$ cat config.mk
export PLATFORM = asap7
export DESIGN_NAME = control_unit_flat
export DESIGN_NICKNAME = d
export VERILOG_FILES = /design/src/rtl/control_if.sv /design/src/rtl/control_unit.sv /design/src/flat_wrapper.sv
export SDC_FILE = /design/constraint.sdc
export NUM_CORES = 1
export LEC_CHECK = 0
export ABC_AREA = 1
export BUFFER_PORTS_ARGS = -buffer_cell BUFx2_ASAP7_75t_R
export CAP_MARGIN = 20
export CORE_MARGIN = 1
export CORE_UTILIZATION = 53
export CORNER = BC
export CTS_CLUSTER_SIZE = 24
export DETAILED_ROUTE_END_ITERATION = 7
export GPL_TIMING_DRIVEN = 0
export PLACE_DENSITY = 0.94
export SYNTH_ARGS = -nofsm -noshare
export SYNTH_HDL_FRONTEND = slang
export SYNTH_SLANG_ARGS = --single-unit
$ cat constraint.sdc
# times in ps, capacitances in fF
create_clock -name Clock -period 380 [get_ports Clock]
set_clock_uncertainty 5 [all_clocks]
set_input_delay 114 -clock Clock [delete_from_list [all_inputs] [get_ports Clock]]
set_output_delay 114 -clock Clock [all_outputs]
set_load 0.5 [all_outputs]
$ cat src/rtl/control_if.sv
// control_if: bundles the control unit's IR/Stop inputs and all datapath
// control strobes it produces.
//   master : control unit side (takes IR/Stop, drives strobes, Run, count)
//   slave  : datapath side (drives IR/Stop, takes strobes)
interface control_if;
  logic [31:0] IR;
  logic        Stop;
  logic        PCout, MARin, IncPC, Zin, PCin, Read, MDRin, MDRout;
  logic        IRin, Yin, ZLOout, Cout;
  logic [15:0] Rin;
  logic [15:0] Rout;
  logic [4:0]  alu_op;
  logic        Run;
  logic [15:0] instr_count;

  modport master (
    input  IR, Stop,
    output PCout, MARin, IncPC, Zin, PCin, Read, MDRin, MDRout,
           IRin, Yin, ZLOout, Cout, Rin, Rout, alu_op, Run, instr_count
  );

  modport slave (
    output IR, Stop,
    input  PCout, MARin, IncPC, Zin, PCin, Read, MDRin, MDRout,
           IRin, Yin, ZLOout, Cout, Rin, Rout, alu_op, Run, instr_count
  );
endinterface

$ cat src/rtl/control_unit.sv
// control_unit: hardwired fetch/execute sequencer for the register and
// immediate ALU subset. Moore outputs decoded from state plus IR.
//   Clock      : rising-edge clock
//   Reset      : asynchronous active-high reset
//   cu.IR      : instruction register (opcode[31:27] Ra[26:23] Rb[22:19] Rc[18:15])
//   cu.Stop    : halt request, taken only at an instruction boundary
//   cu.*       : datapath strobes, one-hot Rin/Rout, alu_op, Run, instr_count
module control_unit #(
  parameter int RESET_PC_WAIT = 1  // 1..4
) (
  input  logic      Clock,
  input  logic      Reset,
  control_if.master cu
);

  typedef enum logic [2:0] {
    S_RESET, S_T0, S_T1, S_T2, S_T3, S_T4, S_T5, S_HALTED
  } state_t;

  localparam logic [1:0] WAIT_LAST = 2'(RESET_PC_WAIT - 1);

  state_t      state_q, state_d;
  logic [1:0]  wait_q, wait_d;
  logic [15:0] cnt_q, cnt_d;

  logic [4:0] opcode;
  logic [3:0] ra, rb, rc;
  logic       is_rfmt, is_imm, is_halt;
  state_t     boundary;  // where an instruction boundary leads

  assign opcode  = cu.IR[31:27];
  assign ra      = cu.IR[26:23];
  assign rb      = cu.IR[22:19];
  assign rc      = cu.IR[18:15];
  assign is_rfmt = (opcode >= 5'b00011) && (opcode <= 5'b01011);
  assign is_imm  = (opcode >= 5'b01100) && (opcode <= 5'b01110);
  assign is_halt = (opcode == 5'b11011);
  assign boundary = cu.Stop ? S_HALTED : S_T0;

  always_ff @(posedge Clock or posedge Reset) begin
    if (Reset) begin
      state_q <= S_RESET;
      wait_q  <= '0;
      cnt_q   <= '0;
    end else begin
      state_q <= state_d;
      wait_q  <= wait_d;
      cnt_q   <= cnt_d;
    end
  end

  // next state and retire counter
  always_comb begin
    state_d = state_q;
    wait_d  = '0;
    cnt_d   = cnt_q;
    case (state_q)
      S_RESET: begin
        if (wait_q == WAIT_LAST) state_d = boundary;
        else                     wait_d  = wait_q + 2'd1;
      end
      S_T0: state_d = S_T1;
      S_T1: state_d = S_T2;
      S_T2: state_d = S_T3;
      S_T3: begin
        if (is_rfmt || is_imm) begin
          state_d = S_T4;
        end else begin
          // nop, halt and unknown opcodes retire here
          state_d = is_halt ? S_HALTED : boundary;
          cnt_d   = cnt_q + 16'd1;
        end
      end
      S_T4: state_d = S_T5;
      S_T5: begin
        state_d = boundary;
        cnt_d   = cnt_q + 16'd1;
      end
      S_HALTED: state_d = S_HALTED;
      default:  state_d = S_RESET;
    endcase
  end

  // Moore output decode; IR is stable from T3 onward
  always_comb begin
    cu.PCout  = 1'b0;
    cu.MARin  = 1'b0;
    cu.IncPC  = 1'b0;
    cu.Zin    = 1'b0;
    cu.PCin   = 1'b0;
    cu.Read   = 1'b0;
    cu.MDRin  = 1'b0;
    cu.MDRout = 1'b0;
    cu.IRin   = 1'b0;
    cu.Yin    = 1'b0;
    cu.ZLOout = 1'b0;
    cu.Cout   = 1'b0;
    cu.Rin    = '0;
    cu.Rout   = '0;
    cu.alu_op = '0;
    cu.Run    = (state_q != S_RESET) && (state_q != S_HALTED);
    case (state_q)
      S_T0: begin
        cu.PCout = 1'b1;
        cu.MARin = 1'b1;
        cu.IncPC = 1'b1;
        cu.Zin   = 1'b1;
      end
      S_T1: begin
        cu.ZLOout = 1'b1;
        cu.PCin   = 1'b1;
        cu.Read   = 1'b1;
        cu.MDRin  = 1'b1;
      end
      S_T2: begin
        cu.MDRout = 1'b1;
        cu.IRin   = 1'b1;
      end
      S_T3: begin
        if (is_rfmt || is_imm) begin
          cu.Rout = 16'h0001 << rb;
          cu.Yin  = 1'b1;
        end
      end
      S_T4: begin
        cu.Zin    = 1'b1;
        cu.alu_op = opcode;
        if (is_imm) cu.Cout = 1'b1;
        else        cu.Rout = 16'h0001 << rc;
      end
      S_T5: begin
        cu.ZLOout = 1'b1;
        cu.Rin    = 16'h0001 << ra;
      end
      default: ;
    endcase
  end

  assign cu.instr_count = cnt_q;

endmodule
$ cat src/flat_wrapper.sv
// flat-port wrapper written by rule: the top's interface ports become plain ports
module control_unit_flat 
#(
  parameter int RESET_PC_WAIT = 1         
)
  (Clock, Reset, cu_IR, cu_Stop, cu_PCout, cu_MARin, cu_IncPC, cu_Zin, cu_PCin, cu_Read, cu_MDRin, cu_MDRout, cu_IRin, cu_Yin, cu_ZLOout, cu_Cout, cu_Rin, cu_Rout, cu_alu_op, cu_Run, cu_instr_count);
  control_if cu_i ();
  input  logic Clock;
  input  logic Reset;
  input wire logic [$bits(cu_i.IR)-1:0] cu_IR;
  input wire logic [$bits(cu_i.Stop)-1:0] cu_Stop;
  output wire logic [$bits(cu_i.PCout)-1:0] cu_PCout;
  output wire logic [$bits(cu_i.MARin)-1:0] cu_MARin;
  output wire logic [$bits(cu_i.IncPC)-1:0] cu_IncPC;
  output wire logic [$bits(cu_i.Zin)-1:0] cu_Zin;
  output wire logic [$bits(cu_i.PCin)-1:0] cu_PCin;
  output wire logic [$bits(cu_i.Read)-1:0] cu_Read;
  output wire logic [$bits(cu_i.MDRin)-1:0] cu_MDRin;
  output wire logic [$bits(cu_i.MDRout)-1:0] cu_MDRout;
  output wire logic [$bits(cu_i.IRin)-1:0] cu_IRin;
  output wire logic [$bits(cu_i.Yin)-1:0] cu_Yin;
  output wire logic [$bits(cu_i.ZLOout)-1:0] cu_ZLOout;
  output wire logic [$bits(cu_i.Cout)-1:0] cu_Cout;
  output wire logic [$bits(cu_i.Rin)-1:0] cu_Rin;
  output wire logic [$bits(cu_i.Rout)-1:0] cu_Rout;
  output wire logic [$bits(cu_i.alu_op)-1:0] cu_alu_op;
  output wire logic [$bits(cu_i.Run)-1:0] cu_Run;
  output wire logic [$bits(cu_i.instr_count)-1:0] cu_instr_count;
  assign cu_i.IR = cu_IR;
  assign cu_i.Stop = cu_Stop;
  assign cu_PCout = cu_i.PCout;
  assign cu_MARin = cu_i.MARin;
  assign cu_IncPC = cu_i.IncPC;
  assign cu_Zin = cu_i.Zin;
  assign cu_PCin = cu_i.PCin;
  assign cu_Read = cu_i.Read;
  assign cu_MDRin = cu_i.MDRin;
  assign cu_MDRout = cu_i.MDRout;
  assign cu_IRin = cu_i.IRin;
  assign cu_Yin = cu_i.Yin;
  assign cu_ZLOout = cu_i.ZLOout;
  assign cu_Cout = cu_i.Cout;
  assign cu_Rin = cu_i.Rin;
  assign cu_Rout = cu_i.Rout;
  assign cu_alu_op = cu_i.alu_op;
  assign cu_Run = cu_i.Run;
  assign cu_instr_count = cu_i.instr_count;
  control_unit #(.RESET_PC_WAIT(RESET_PC_WAIT)) u_core (.Clock(Clock), .Reset(Reset), .cu(cu_i));
endmodule
==> results of run 1 <==
## kinds of logic after synthesis
group / Yosys count / synth area share, %
other cells: 1 / 0.148
flops: 21 / 26.9
simple gates: 115 / 39.5
buf+inv: 58 / 10.5
xor+xnor: 15 / 8.44
compound gates: 36 / 14.4
## worst max-delay path by stage
stage | cells after the start | endpoint | from | slack [ps]
CTS | 8 | cu_Rout[10] | cu_IR[28] | 16
detailed placement | 8 | cu_Rout[10] | cu_IR[28] | 16
floorplan | 6 | cu_Rout[10] | cu_IR[31] | 54
global route | 8 | cu_Rout[15] | cu_IR[31] | 8
global placement | 8 | cu_Rout[15] | cu_IR[28] | 16
finish | 8 | cu_Rout[9] | cu_IR[28] | 15
## area by class of cell
| class | instances | area, um^2 | area share, % |
|---|---|---|---|
| plain buffers | 12 | 1.05 | 2.74 |
| inverters | 46 | 2.06 | 5.37 |
| multi-input cells | 166 | 18.4 | 48.2 |
| tie cells | 21 | 0.919 | 2.40 |
| clock buffers | 4 | 0.292 | 0.762 |
| flip-flops and latches | 21 | 7.96 | 20.8 |
| well taps | 54 | 1.57 | 4.12 |
| repair buffers | 82 | 5.98 | 15.6 |
## registers in the layout, summed over array words and instances (netlist names)
register and count:
u_core.state_q 3, u_core.wait_q 2, u_core.cu.instr_count 16
## report_power, final
group	internal, mW	leakage [nW]	switching, mW
clock network	0.0141	0.174	0.0249
logic	0.151	20.0	0.172
registers	0.106	2.46	0.0298
total	0.271	22.6	0.227
## routing by layer
| metal | up-vias | global-route usage [%] |
|---|---|---|
| M1 | 968 | - |
| M2 | 1250 | 18.5 |
| M3 | 193 | 17.0 |
| M4 | 45 | 2.59 |
| M5 | 0 | 2.13 |
| M6 | 0 | 0 |
| M7 | - | 0 |
## cell usage in the layout, fill, tap and decap left out, drive strengths merged
cell	instances
AND2	12
AND3	12
AND4	17
AO21	9
AOI21	4
BUF	98
DFFASRHQN	21
INV	46
NAND2	32
NAND3	5
NOR2	27
NOR3	1
OA21	4
OA211	1
OAI21	5
OAI22	13
OR2	1
OR3	8
TIEHI	21
XOR2	15
## worst max-delay path: stages
cell and delay, ps:
BUFx2_ASAP7_75t_R 14, NAND2x2_ASAP7_75t_R 13, AND2x2_ASAP7_75t_R 16, INVx1_ASAP7_75t_R 6, OR2x2_ASAP7_75t_R 21, NAND2x1_ASAP7_75t_R 31, OAI22x1_ASAP7_75t_R 13, BUFx2_ASAP7_75t_R 16
==> results by stage, run 1 <==
Setup path:
- The capturing element type of the critical path is an output port.
- The worst register-to-register path begins at u_core.cu.instr_count[1].
- The worst-case reg-to-reg path depth is 7.
- Along the worst path, the maximum fanout reaches 7.
- Data on the critical path is required at its endpoint by 261 ps.
- The endpoint of the worst register-to-register path is u_core.cu.instr_count[12].
- The critical path data arrival time is 246 ps.
- The critical path startpoint category is an input pin.
- The worst setup path is of the input pin to output port kind.
- The setup slack of the worst register-to-register path is 192 ps.

GRT:
- The global routing usage summed across all routing layers is 8.29%.
- The via count of the first global-routing pass came to 2326.
- Entering global routing, the biggest net connects 22 pins.
- The first-pass GRT wire length is 991 um.
- The remaining global-route overflow is 0.

Route:
- The per-cell via count in the routed design is 6.05.
- The total detailed-routing wirelength is 607 um.
- The routed length on M2 is 202 um.
- Detailed routing inserted a total of 2456 vias.
- After detailed routing, the number of remaining DRC violations is 0.
- The detailed-router iteration count before antenna repair is 4.
- The highest metal layer with signal wires is M5.
- The residual antenna-violating net count after detailed routing is 0.
- The M4 wirelength from detailed routing is 85 um.
- The routed length on M3 is 293 um.
- The detailed router finished its first iteration with 35 violations.
- Dividing the detail-routed wire length by the instance count gives 1.50 um.

Floorplan:
- In this run the standard cell core region covers 53.9 um^2.
- For this configuration, the core starts out at a cell density of 54.8%.
- 101 I/O pins were placed.
- The total die area is 89.6 um^2.
- The width of the die is 9.47 um.
- The placement row count is 27.
- The die outline height is 9.47 um.

Synthesis:
- After technology mapping, the gate count stands at 246.
- The portion of the post-synthesis area used by sequential elements is 26.9%.
- Ranked by total cell area, the synthesized netlist is headed by DFFASRHQNx1_ASAP7_75t_R, NAND2x1_ASAP7_75t_R, INVx1_ASAP7_75t_R, OAI22x1_ASAP7_75t_R, AND4x1_ASAP7_75t_R.
- Yosys instantiated no cell more often than INVx1_ASAP7_75t_R.
- Of all cell types, the one taking the most synthesized area is DFFASRHQNx1_ASAP7_75t_R.
- In this run the biggest area consumer among cell types represents 26.9% of the synthesized area.
- Averaged over all synthesized cells, the footprint is 0.120 um^2.
- The cell area that synthesis handed to floorplanning was 29.5 um^2.
- After synthesis, the share of flip-flops with an asynchronous set or reset is 100%.
- The total of flip-flops plus latches after synthesis is 21.
- The most used flip-flop cell after synthesis is DFFASRHQNx1_ASAP7_75t_R.
- The count of yosys warnings during synthesis is 1.
- Synthesis instantiated 28 different standard cells from the library.
- Counting instances in the post-synthesis netlist gives the leading cell types as INVx1_ASAP7_75t_R, NAND2x1_ASAP7_75t_R, DFFASRHQNx1_ASAP7_75t_R.

Timing:
- Setup repair after global routing left no endpoint under its margin.
- The routed design could run at a clock period as short as 365 ps.
- The period utilization is 96.0%.
- The final number of setup-violating endpoints is 0.
- The max-slew violation total from the final report was 0.
- Across all hold checks on the routed design, the worst slack comes to 37.0 ps.
- The setup slack after layout is 15.3 ps.
- Headroom to the max-slew limit came out at 59.8%.
- The worst-margin pin slew is 129 ps.
- The number of hold violations in the final report is 0.
- For this run, the top clock speed supported by timing is 2740 MHz.
- The total negative setup slack is 0 ps.

Hold path:
- The min-delay analysis places its worst path in the category flop to flop.
- The worst hold path cell count is 1.
- In this run the most critical hold path is launched from u_core.cu.instr_count[15].
- The worst hold endpoint is u_core.cu.instr_count[15].

Final layout:
- The layout has 282 filler cells.
- The net count of the finished layout is 388.
- The area growth from synthesis to layout is 29.5%.
- The finished cells cover 38.3 um^2.
- Of the cells placed in the final design, the portion with a size suffix greater than 1 is 40.1%.
- 0 antenna diodes ended up in the layout.
- The final instance count without filler cells is 406.
- Once layout is complete, the utilization of the core stands at 70.9%.

Clock tree:
- The post-CTS setup buffer count is 0.
- The TritonCTS clock tree is done.
- After clock tree synthesis, the clock-pin slew on the worst setup and hold paths is 25 ps.
- Counting the buffers created by CTS gives 3.
- The H-tree level count is 1.
- The clock passes through at most 2 buffers.
- The number of buffers inserted for hold repair after clock tree synthesis is 0.
- The buffer type at the clock tree root is BUFx2_ASAP7_75t_R.
- The tree built by TritonCTS fans out to 21 sinks.
- The worst-skew pair later-pin latency is 35 ps.
- The total of cells resized after clock tree synthesis is 0.

Power:
- In this run the power density over the cells is 13000 nW/um^2.
- VDD sags by at most 0.00487 V.
- The static power due to leakage is 22.6 nW.
- After layout, the design draws a total of 0.498 mW.

Placement:
- The count of input and output buffers is 82.
- The total cell area at the placement stage is 38.0 um^2.
- The number of cells in the design after placement is 402.
- The last weighted congestion value of the routability-driven placer is 0.585.
- OpenSTA, run right after detailed placement, puts the worst setup slack at 16.1 ps.
- Summed over all nets, the half-perimeter wirelength after detailed placement is 520 um.

Status:
- The run finished with clean final reports.

Flow run:
- The tool flagged a number of max-cap violations equal to 0.
Note: power is estimated with default switching activity, not from simulation.
==> run 2: changes to the inputs <==
--- a/config.mk
+++ b/config.mk
@@ -5,11 +5,10 @@
 export SDC_FILE = /design/constraint.sdc
 export NUM_CORES = 1
 export LEC_CHECK = 0
-export ABC_AREA = 1
 export BUFFER_PORTS_ARGS = -buffer_cell BUFx2_ASAP7_75t_R
 export CAP_MARGIN = 20
 export CORE_MARGIN = 1
-export CORE_UTILIZATION = 53
+export CORE_UTILIZATION = 51
 export CORNER = BC
 export CTS_CLUSTER_SIZE = 24
 export DETAILED_ROUTE_END_ITERATION = 7
==> results by stage, run 2 <==
Status:
- The run finished with clean final reports.

Clock tree:
- The post-CTS setup buffer count is 0 (unchanged).
- The total of cells resized after clock tree synthesis is 0 (unchanged).
- The worst-skew pair later-pin latency is 34 ps (about the same).
- The number of buffers inserted for hold repair after clock tree synthesis is 0 (unchanged).
- The H-tree level count is 1 (unchanged).
- TritonCTS built the clock tree.
- The number of sinks handled by clock tree synthesis is 21 (unchanged).
- The number of buffers between clock root and the deepest sink is 2 (unchanged).
- The number of buffers created by CTS came to 3 (unchanged).
- The clock-pin transition on the worst setup and hold timing paths is 25 ps (about the same).
- The buffer type at the clock tree root is BUFx2_ASAP7_75t_R.

Synthesis:
- The count of unique library cells instantiated by Yosys is 30 (+7.1%).
- By area the synthesized netlist is led by DFFASRHQNx1_ASAP7_75t_R, AND3x1_ASAP7_75t_R, AND2x2_ASAP7_75t_R, INVx1_ASAP7_75t_R, XNOR2x1_ASAP7_75t_R.
- The library cell with the largest summed area after synthesis is DFFASRHQNx1_ASAP7_75t_R.
- By instance count, the leading cell after synthesis is INVx1_ASAP7_75t_R.
- The post-synthesis instance area is 25.6 um^2 (-13%).
- The count of yosys warnings during synthesis came to 1 (unchanged).
- The area fraction of the dominant cell type after synthesis is 31.1% (+4.2 points).
- Counting instances in the post-synthesis netlist gives the leading cell types as INVx1_ASAP7_75t_R, AND3x1_ASAP7_75t_R, DFFASRHQNx1_ASAP7_75t_R.
- The synthesized instance count is 208 (-15%).
- The mean instance size in the synthesized netlist is 0.123 um^2 (+2.3%).
- The total of flip-flops plus latches after synthesis is 21 (unchanged).
- The main flop type after synthesis is DFFASRHQNx1_ASAP7_75t_R.
- The portion of the post-synthesis area used by sequential elements is 31.1% (+4.2 points).
- The share of synthesized flip-flops with an asynchronous set or reset is 100% (unchanged).

Timing:
- The number of hold violations in the final report is 0 (unchanged).
- The relative slew slack is 59.4% (-0.37 points).
- The final number of setup-violating endpoints is 0 (unchanged).
- The period utilization came to 97.5% (+1.5 points).
- The max-slew violation total from the final report came to 0 (unchanged).
- The fmax is 2700 MHz (-1.5%).
- The worst-margin pin slew is 130 ps (+1.20 ps).
- The final critical path time including I/O delays and setup is 370 ps (+5.67 ps).
- The total negative setup slack is 0 ps (unchanged).
- Setup repair after global routing left no endpoint under its margin.

Setup path:
- The peak fanout along the critical path is 8 (+1).
- Among the stages of the critical path, the cell type that occurs most often is BUFx2_ASAP7_75t_R.
- The critical path startpoint category is an input pin.
- The critical path data arrival time is 251 ps (+6 ps).
- The capturing element type of the critical path is an output port.
- The signal on the critical path passes through BUFx2, AND4x2, NOR3x1, AND3x1, AO32x1, BUFx2.
- The slowest stage of the critical path belongs to the cell AND4x2_ASAP7_75t_R.
- The data required time of the worst path is 261 ps (about the same).
- The class of the most critical setup path is input pin to output port.
- The largest stage delay on the critical path was 31 ps (about the same).

Final layout:
- The diode insertion count for antenna repair is 0 (unchanged).
- The area of the multi-input gates is 14.9 um^2 (-19%).
- The top cell types in the final layout, fill and taps aside, are BUFx2_ASAP7_75t_R, INVx1_ASAP7_75t_R, AND3x1_ASAP7_75t_R.
- The number of nets in the layout was 351 (-9.5%).
- The final standard cell utilization of the core is 72.2% (+1.3 points).
- The most frequent standard cell in the layout excluding fill and tap cells is BUFx2_ASAP7_75t_R.
- The flip-flop count of the largest register after layout was 16 (unchanged).
- The number of fill cells is 273 (-3.2%).
- The synthesis-to-finish area growth is 33.9%.
- The fraction of final layout cells with drive strength greater than 1 came to 45.7% (+5.7 points).
- The area occupied by registers was 7.96 um^2 (unchanged).

Route:
- The number of remaining DRC errors came to 0 (unchanged).
- The per-cell via count in the routed design is 6.53 (+8.0%).
- The routed length on M3 was 292 um (-0.34%).
- The total detailed-routing wirelength came to 608 um (+0.16%).
- The routed length on M2 was 185 um (-8.4%).
- The starting DRC count in detailed routing came to 38 (+8.6%).
- The detailed-router iteration count before antenna repair is 4 (unchanged).
- The M4 wirelength from detailed routing is 82 um (-3.5%).
- The wire length per cell after detailed routing came to 1.67 um (+11%).
- The residual antenna-violating net count after detailed routing is 0 (unchanged).
- The via total after detailed routing is 2385 (-2.9%).

GRT:
- The remaining global-route overflow is 0 (unchanged).
- The via count of the first global-routing pass was 2192 (-5.8%).
- The first-pass GRT wire length is 968 um (-2.3%).
- The global routing usage summed across all routing layers is 9.17% (+0.89 points).
- The pin count of the biggest net entering global routing is 22 (unchanged).

Floorplan:
- The area of the placeable core is 47.4 um^2 (-12%).
- The total die area was 82.4 um^2 (-8.0%).
- The width of the die was 9.08 um (-4.1%).
- The die outline height is 9.08 um (-4.1%).
- The total I/O pin count is 101 (unchanged).
- The placement row count is 25 (-7.4%).
- The initial core utilization is 53.9% (-0.83 points).

Power:
- The ratio of total power to cell area is 14500 nW/um^2 (+11%).
- The static power due to leakage was 20.7 nW (-8.5%).
- The worst-case vdd ir drop is 0.00313 V (-36%).
- The total chip power is 0.495 mW (-0.63%).

Hold path:
- The path type of the worst min-delay path is flop to flop.

Placement:
- The count of input and output buffers is 83 (+1.2%).
- The last weighted congestion value of the routability-driven placer is 0.560 (-4.3%).
- The half-perimeter wire length of the detailed placement result is 500 um (-4.0%).

Flow run:
- The max-cap check violation count is 0 (unchanged).
## run 2: kinds of logic after synthesis
family,after synthesis,synth area share (%)
compound gates,29,12.4
xor+xnor,15,9.87
buf+inv,48,10.5
flops,21,31.1
other cells,1,0.171
simple gates,94,35.9
## run 2: per-stage QoR
step / hold WS [ps] / cell area [um^2] / setup slack (ps) / std cells
6_report: 35.2 / 34.2 / 9.61 / 365
5_1_grt: 36.7 / 34.2 / 4.76 / 365
4_1_cts: 35.5 / 34.2 / 11.7 / 365
3_5_place_dp: 35.2 / 33.9 / 12.0 / 361
3_3_place_gp: 34.3 / 33.9 / 12.4 / 361
2_1_floorplan: 33.3 / 26.4 / 51.1 / 228
## run 2: cell type report
| type | instances | area share, % |
|---|---|---|
| Tap cell | 50 | 4.26 |
| Inverter | 35 | 4.60 |
| Sequential cell | 21 | 23.3 |
| Buffer | 13 | 3.24 |
| Clock buffer | 4 | 0.852 |
| Tie cell | 21 | 2.68 |
| Timing Repair Buffer | 83 | 17.7 |
| Multi-Input combinational cell | 138 | 43.4 |
## run 2: metal layers
metal	up-vias	share of wire [%]	global-route usage, %
M3	216	48	19.0
M4	53	13	2.17
M7	-	0	0
M1	908	-	-
M5	0	7.9	3.79
M2	1208	30	19.6
M6	0	0	0
## run 2: path summary, 6_finish.rpt
path	startpoint	end	slack [ps]	cells past startpoint
max in group asynchronous	Reset	u_core.state_q[1]	246	2
min in group asynchronous	Reset	u_core.cu.instr_count[2]	100	2
hold reg to reg	u_core.cu.instr_count[13]	u_core.cu.instr_count[13]	35	1
setup reg to reg	u_core.state_q[2]	u_core.cu.instr_count[12]	184	6
hold / removal	u_core.cu.instr_count[13]	u_core.cu.instr_count[13]	35	1
setup / recovery	cu_IR[29]	cu_Rout[7]	10	6
## run 2: power by group
part | total [mW] | switching (mW) | internal, mW | leakage [nW]
clock | 0.0390 | 0.0249 | 0.0141 | 0.174
sequential | 0.173 | 0.0404 | 0.133 | 2.58
combinational | 0.283 | 0.136 | 0.147 | 17.9
## run 2: critical path: cells and delay by family
kind	cells	cell delay, ps
buffers and inverters	2	30
and+or+nand+nor	3	80
AOI/OAI and AO/OA	1	25
==> run 3: changes to the inputs <==
--- a/config.mk
+++ b/config.mk
@@ -12,8 +12,9 @@
 export CORNER = BC
 export CTS_CLUSTER_SIZE = 24
 export DETAILED_ROUTE_END_ITERATION = 7
+export GPL_ROUTABILITY_DRIVEN = 0
 export GPL_TIMING_DRIVEN = 0
-export PLACE_DENSITY = 0.94
+export PLACE_DENSITY = 0.93
 export SYNTH_ARGS = -nofsm -noshare
 export SYNTH_HDL_FRONTEND = slang
 export SYNTH_SLANG_ARGS = --single-unit
==> results by stage, run 3 (synthesized netlist as in run 2, its figures left out) <==
Status:
- The run finished with clean final reports.

Timing:
- The period utilization is 97.3% (-0.13 points).
- The max-slew violation total from the final report was 0 (unchanged).
- The total negative setup slack was 0 ps (unchanged).
- The number of hold violations in the final report came to 0 (unchanged).
- The final critical path time including I/O delays and setup is 370 ps (-0.506 ps).
- Setup repair after global routing left no endpoint under its margin.
- The worst-case hold slack is 34.6 ps (-0.573 ps).
- The final number of setup-violating endpoints was 0 (unchanged).
- The fmax was 2700 MHz (+0.14%).
- The relative slew slack is 60.3% (+0.92 points).
- The worst-margin pin slew is 127 ps (-2.93 ps).

Floorplan:
- The total die area is 82.4 um^2 (unchanged).
- The total I/O pin count came to 101 (unchanged).
- The placement row count was 25 (unchanged).
- The die outline height came to 9.08 um (unchanged).
- The initial core utilization is 53.9% (unchanged).
- The width of the die is 9.08 um (unchanged).
- The area of the placeable core is 47.4 um^2 (unchanged).

Hold path:
- The worst hold path cell count was 1 (unchanged).
- In this run the worst hold path is classified as flop to flop.

Power:
- The part of the power in registers was 35.1% (about the same).
- The cell-internal power is 0.292 mW (-0.53%).
- The combinational share of power is 56.6% (-0.5 points).
- The static power due to leakage is 20.7 nW (+0.10%).
- The worst-case vdd ir drop is 0.00307 V (-1.9%).
- The switching power as a share of total power came to 40.8% (+0.22 points).
- The clock network fraction of total power is 8.3% (+0.4 points).
- The ratio of total power to cell area is 14400 nW/um^2 (-0.20%).
- The net switching component of the power is 0.202 mW (+0.38%).

GRT:
- The global routing usage on M3 was 18.0% (-0.96 points).
- The first-pass GRT wire length is 935 um (-3.4%).
- The fraction of M2 tracks used by global routing came to 18.2% (-1.4 points).
- The pin count of the biggest net entering global routing is 22 (unchanged).
- The global routing M4 resource utilization was 3.72% (+1.6 points).
- The most used routing layer is M2.
- The global routing usage summed across all routing layers is 8.79% (-0.39 points).
- The via count of the first global-routing pass came to 2157 (-1.6%).
- The remaining global-route overflow was 0 (unchanged).

Route:
- The detailed-router iteration count before antenna repair is 3 (-1).
- The wire length per cell after detailed routing is 1.59 um (-4.6%).
- The starting DRC count in detailed routing is 65 (+71%).
- The via total after detailed routing came to 2373 (-0.50%).
- The M4 wirelength from detailed routing is 76 um (-7.3%).
- The number of remaining DRC errors is 0 (unchanged).
- The total detailed-routing wirelength is 580 um (-4.6%).
- The routed length on M3 is 278 um (-4.8%).
- The routed length on M2 is 183 um (-1.1%).
- The per-cell via count in the routed design is 6.50 (-0.50%).
- The residual antenna-violating net count after detailed routing is 0 (unchanged).

Flow run:
- The max-cap check violation count is 0 (unchanged).

Clock tree:
- The number of buffers created by CTS was 3 (unchanged).
- The post-CTS setup buffer count is 0 (unchanged).
- The H-tree level count is 1 (unchanged).
- The number of buffers inserted for hold repair after clock tree synthesis is 0 (unchanged).
- CTS placed an instance of BUFx2_ASAP7_75t_R at the clock tree root.
- The clock-pin transition on the worst setup and hold timing paths was 27 ps (+2 ps).
- The number of buffers between clock root and the deepest sink is 2 (unchanged).
- The total of cells resized after clock tree synthesis is 0 (unchanged).
- TritonCTS built the clock tree.
- The number of sinks handled by clock tree synthesis is 21 (unchanged).
- The worst-skew pair later-pin latency was 38 ps (+3 ps).

Setup path:
- The number of cells on the critical path is 6 (unchanged).
- The largest stage delay on the critical path is 31 ps (about the same).
- The dominant cell type by count on the critical path is BUFx2_ASAP7_75t_R.
- The buffer and inverter count on the worst path is 2 (unchanged).
- The cell family contributing the most delay on the critical path is simple AND/OR/NAND/NOR gates.
- The critical path data arrival time is 251 ps (about the same).
- STA classifies the critical path startpoint as an input pin.
- The library cell contributing the largest single delay on the critical path is AND4x2_ASAP7_75t_R.
- The setup slack of the worst register-to-register path is 183 ps (about the same).
- The peak fanout along the critical path is 8 (unchanged).
- The data required time of the worst path is 261 ps (about the same).
- The worst-case reg-to-reg path depth is 6 (unchanged).
- STA classifies the critical path endpoint as an output port.
- Traced cell by cell, the critical path runs through BUFx2, AND4x2, NOR3x1, AND3x1, AO32x1, BUFx2.
- The worst setup path is of the input pin to output port kind.

Final layout:
- The area occupied by registers is 7.96 um^2 (unchanged).
- The area of the multi-input gates is 14.9 um^2 (unchanged).
- Leaving out fill and tap cells, the most frequent cells in the layout are BUFx2_ASAP7_75t_R, INVx1_ASAP7_75t_R, AND3x1_ASAP7_75t_R.
- The fraction of final layout cells with drive strength greater than 1 was 45.7% (unchanged).
- The area of all placed cells without fillers is 34.2 um^2 (about the same).
- The final standard cell utilization of the core was 72.3% (about the same).
- The number of fill cells is 277 (+1.5%).
- The synthesis-to-finish area growth was 34.0% (about the same).
- The diode insertion count for antenna repair is 0 (unchanged).
- The number of nets in the layout is 351 (unchanged).
- The most frequent standard cell in the layout excluding fill and tap cells is BUFx2_ASAP7_75t_R.
- The flip-flop count of the largest register after layout is 16 (unchanged).

Placement:
- The half-perimeter wire length of the detailed placement result was 483 um (-3.3%).
- The total cell area at the placement stage is 33.9 um^2 (unchanged).
- The count of input and output buffers was 83 (unchanged).
==> run 3: changes by cell type in the layout (fill, tap and decap cells not counted), sizes merged <==
cell / previous run / this run
BUF: 100 / 99
INV: 35 / 36
==> run 3: per-layer routing <==
layer	share of wire, %	vias to the layer above
M7	0	-
M2	32	1202
M3	48	206
M6	0	0
M1	-	908
M4	13	55
M5	7.1	2
==> run 3: final cells by class <==
class / instances / share of cell area [%]
flip-flops and latches: 21 / 23.2
inverters: 35 / 4.60
clock buffers: 3 / 0.639
clock inverters: 1 / 0.255
repair buffers: 83 / 17.7
well taps: 50 / 4.26
plain buffers: 13 / 3.24
tie cells: 21 / 2.68
multi-input cells: 138 / 43.4
==> run 3: power by group through the flow <==
| stage | Clock, mW | Sequential [mW] | Combinational, mW |
|---|---|---|---|
| global route | 0.0432 | 0.177 | 0.293 |
| detailed placement | 0 | 0.177 | 0.280 |
| global placement | 0 | 0.175 | 0.277 |
| finish | 0.0409 | 0.174 | 0.280 |
| floorplan | 0 | 0.172 | 0.201 |
| CTS | 0.0407 | 0.174 | 0.281 |
==> run 3: final timing paths <==
| kind | startpoint | end |
|---|---|---|
| min in group asynchronous | Reset | u_core.cu.instr_count[0] |
| worst max register to register | u_core.state_q[2] | u_core.cu.instr_count[12] |
| worst min register to register | u_core.cu.instr_count[13] | u_core.cu.instr_count[13] |
| worst max-delay path | cu_IR[29] | cu_Rout[7] |
| worst min-delay path | u_core.cu.instr_count[13] | u_core.cu.instr_count[13] |
| max in group asynchronous | Reset | u_core.cu.instr_count[15] |
==> run 3: worst reg2reg max path, stage by stage (launching register included) <==
cell and delay, ps:
DFFASRHQNx1_ASAP7_75t_R 46, BUFx6f_ASAP7_75t_R 19, INVx3_ASAP7_75t_R 12, AND4x1_ASAP7_75t_R 28, BUFx3_ASAP7_75t_R 22, AND5x1_ASAP7_75t_R 34, XNOR2x1_ASAP7_75t_R 17
==> run 3: metrics by stage <==
step / worst slack, ps / total power [mW] / std cells
floorplan: 51.1 / 0.373 / 228
global placement: 13.3 / 0.452 / 361
detailed placement: 12.5 / 0.457 / 361
CTS: 12.2 / 0.496 / 365
global route: 6.09 / 0.513 / 365
finish: 10.1 / 0.494 / 365
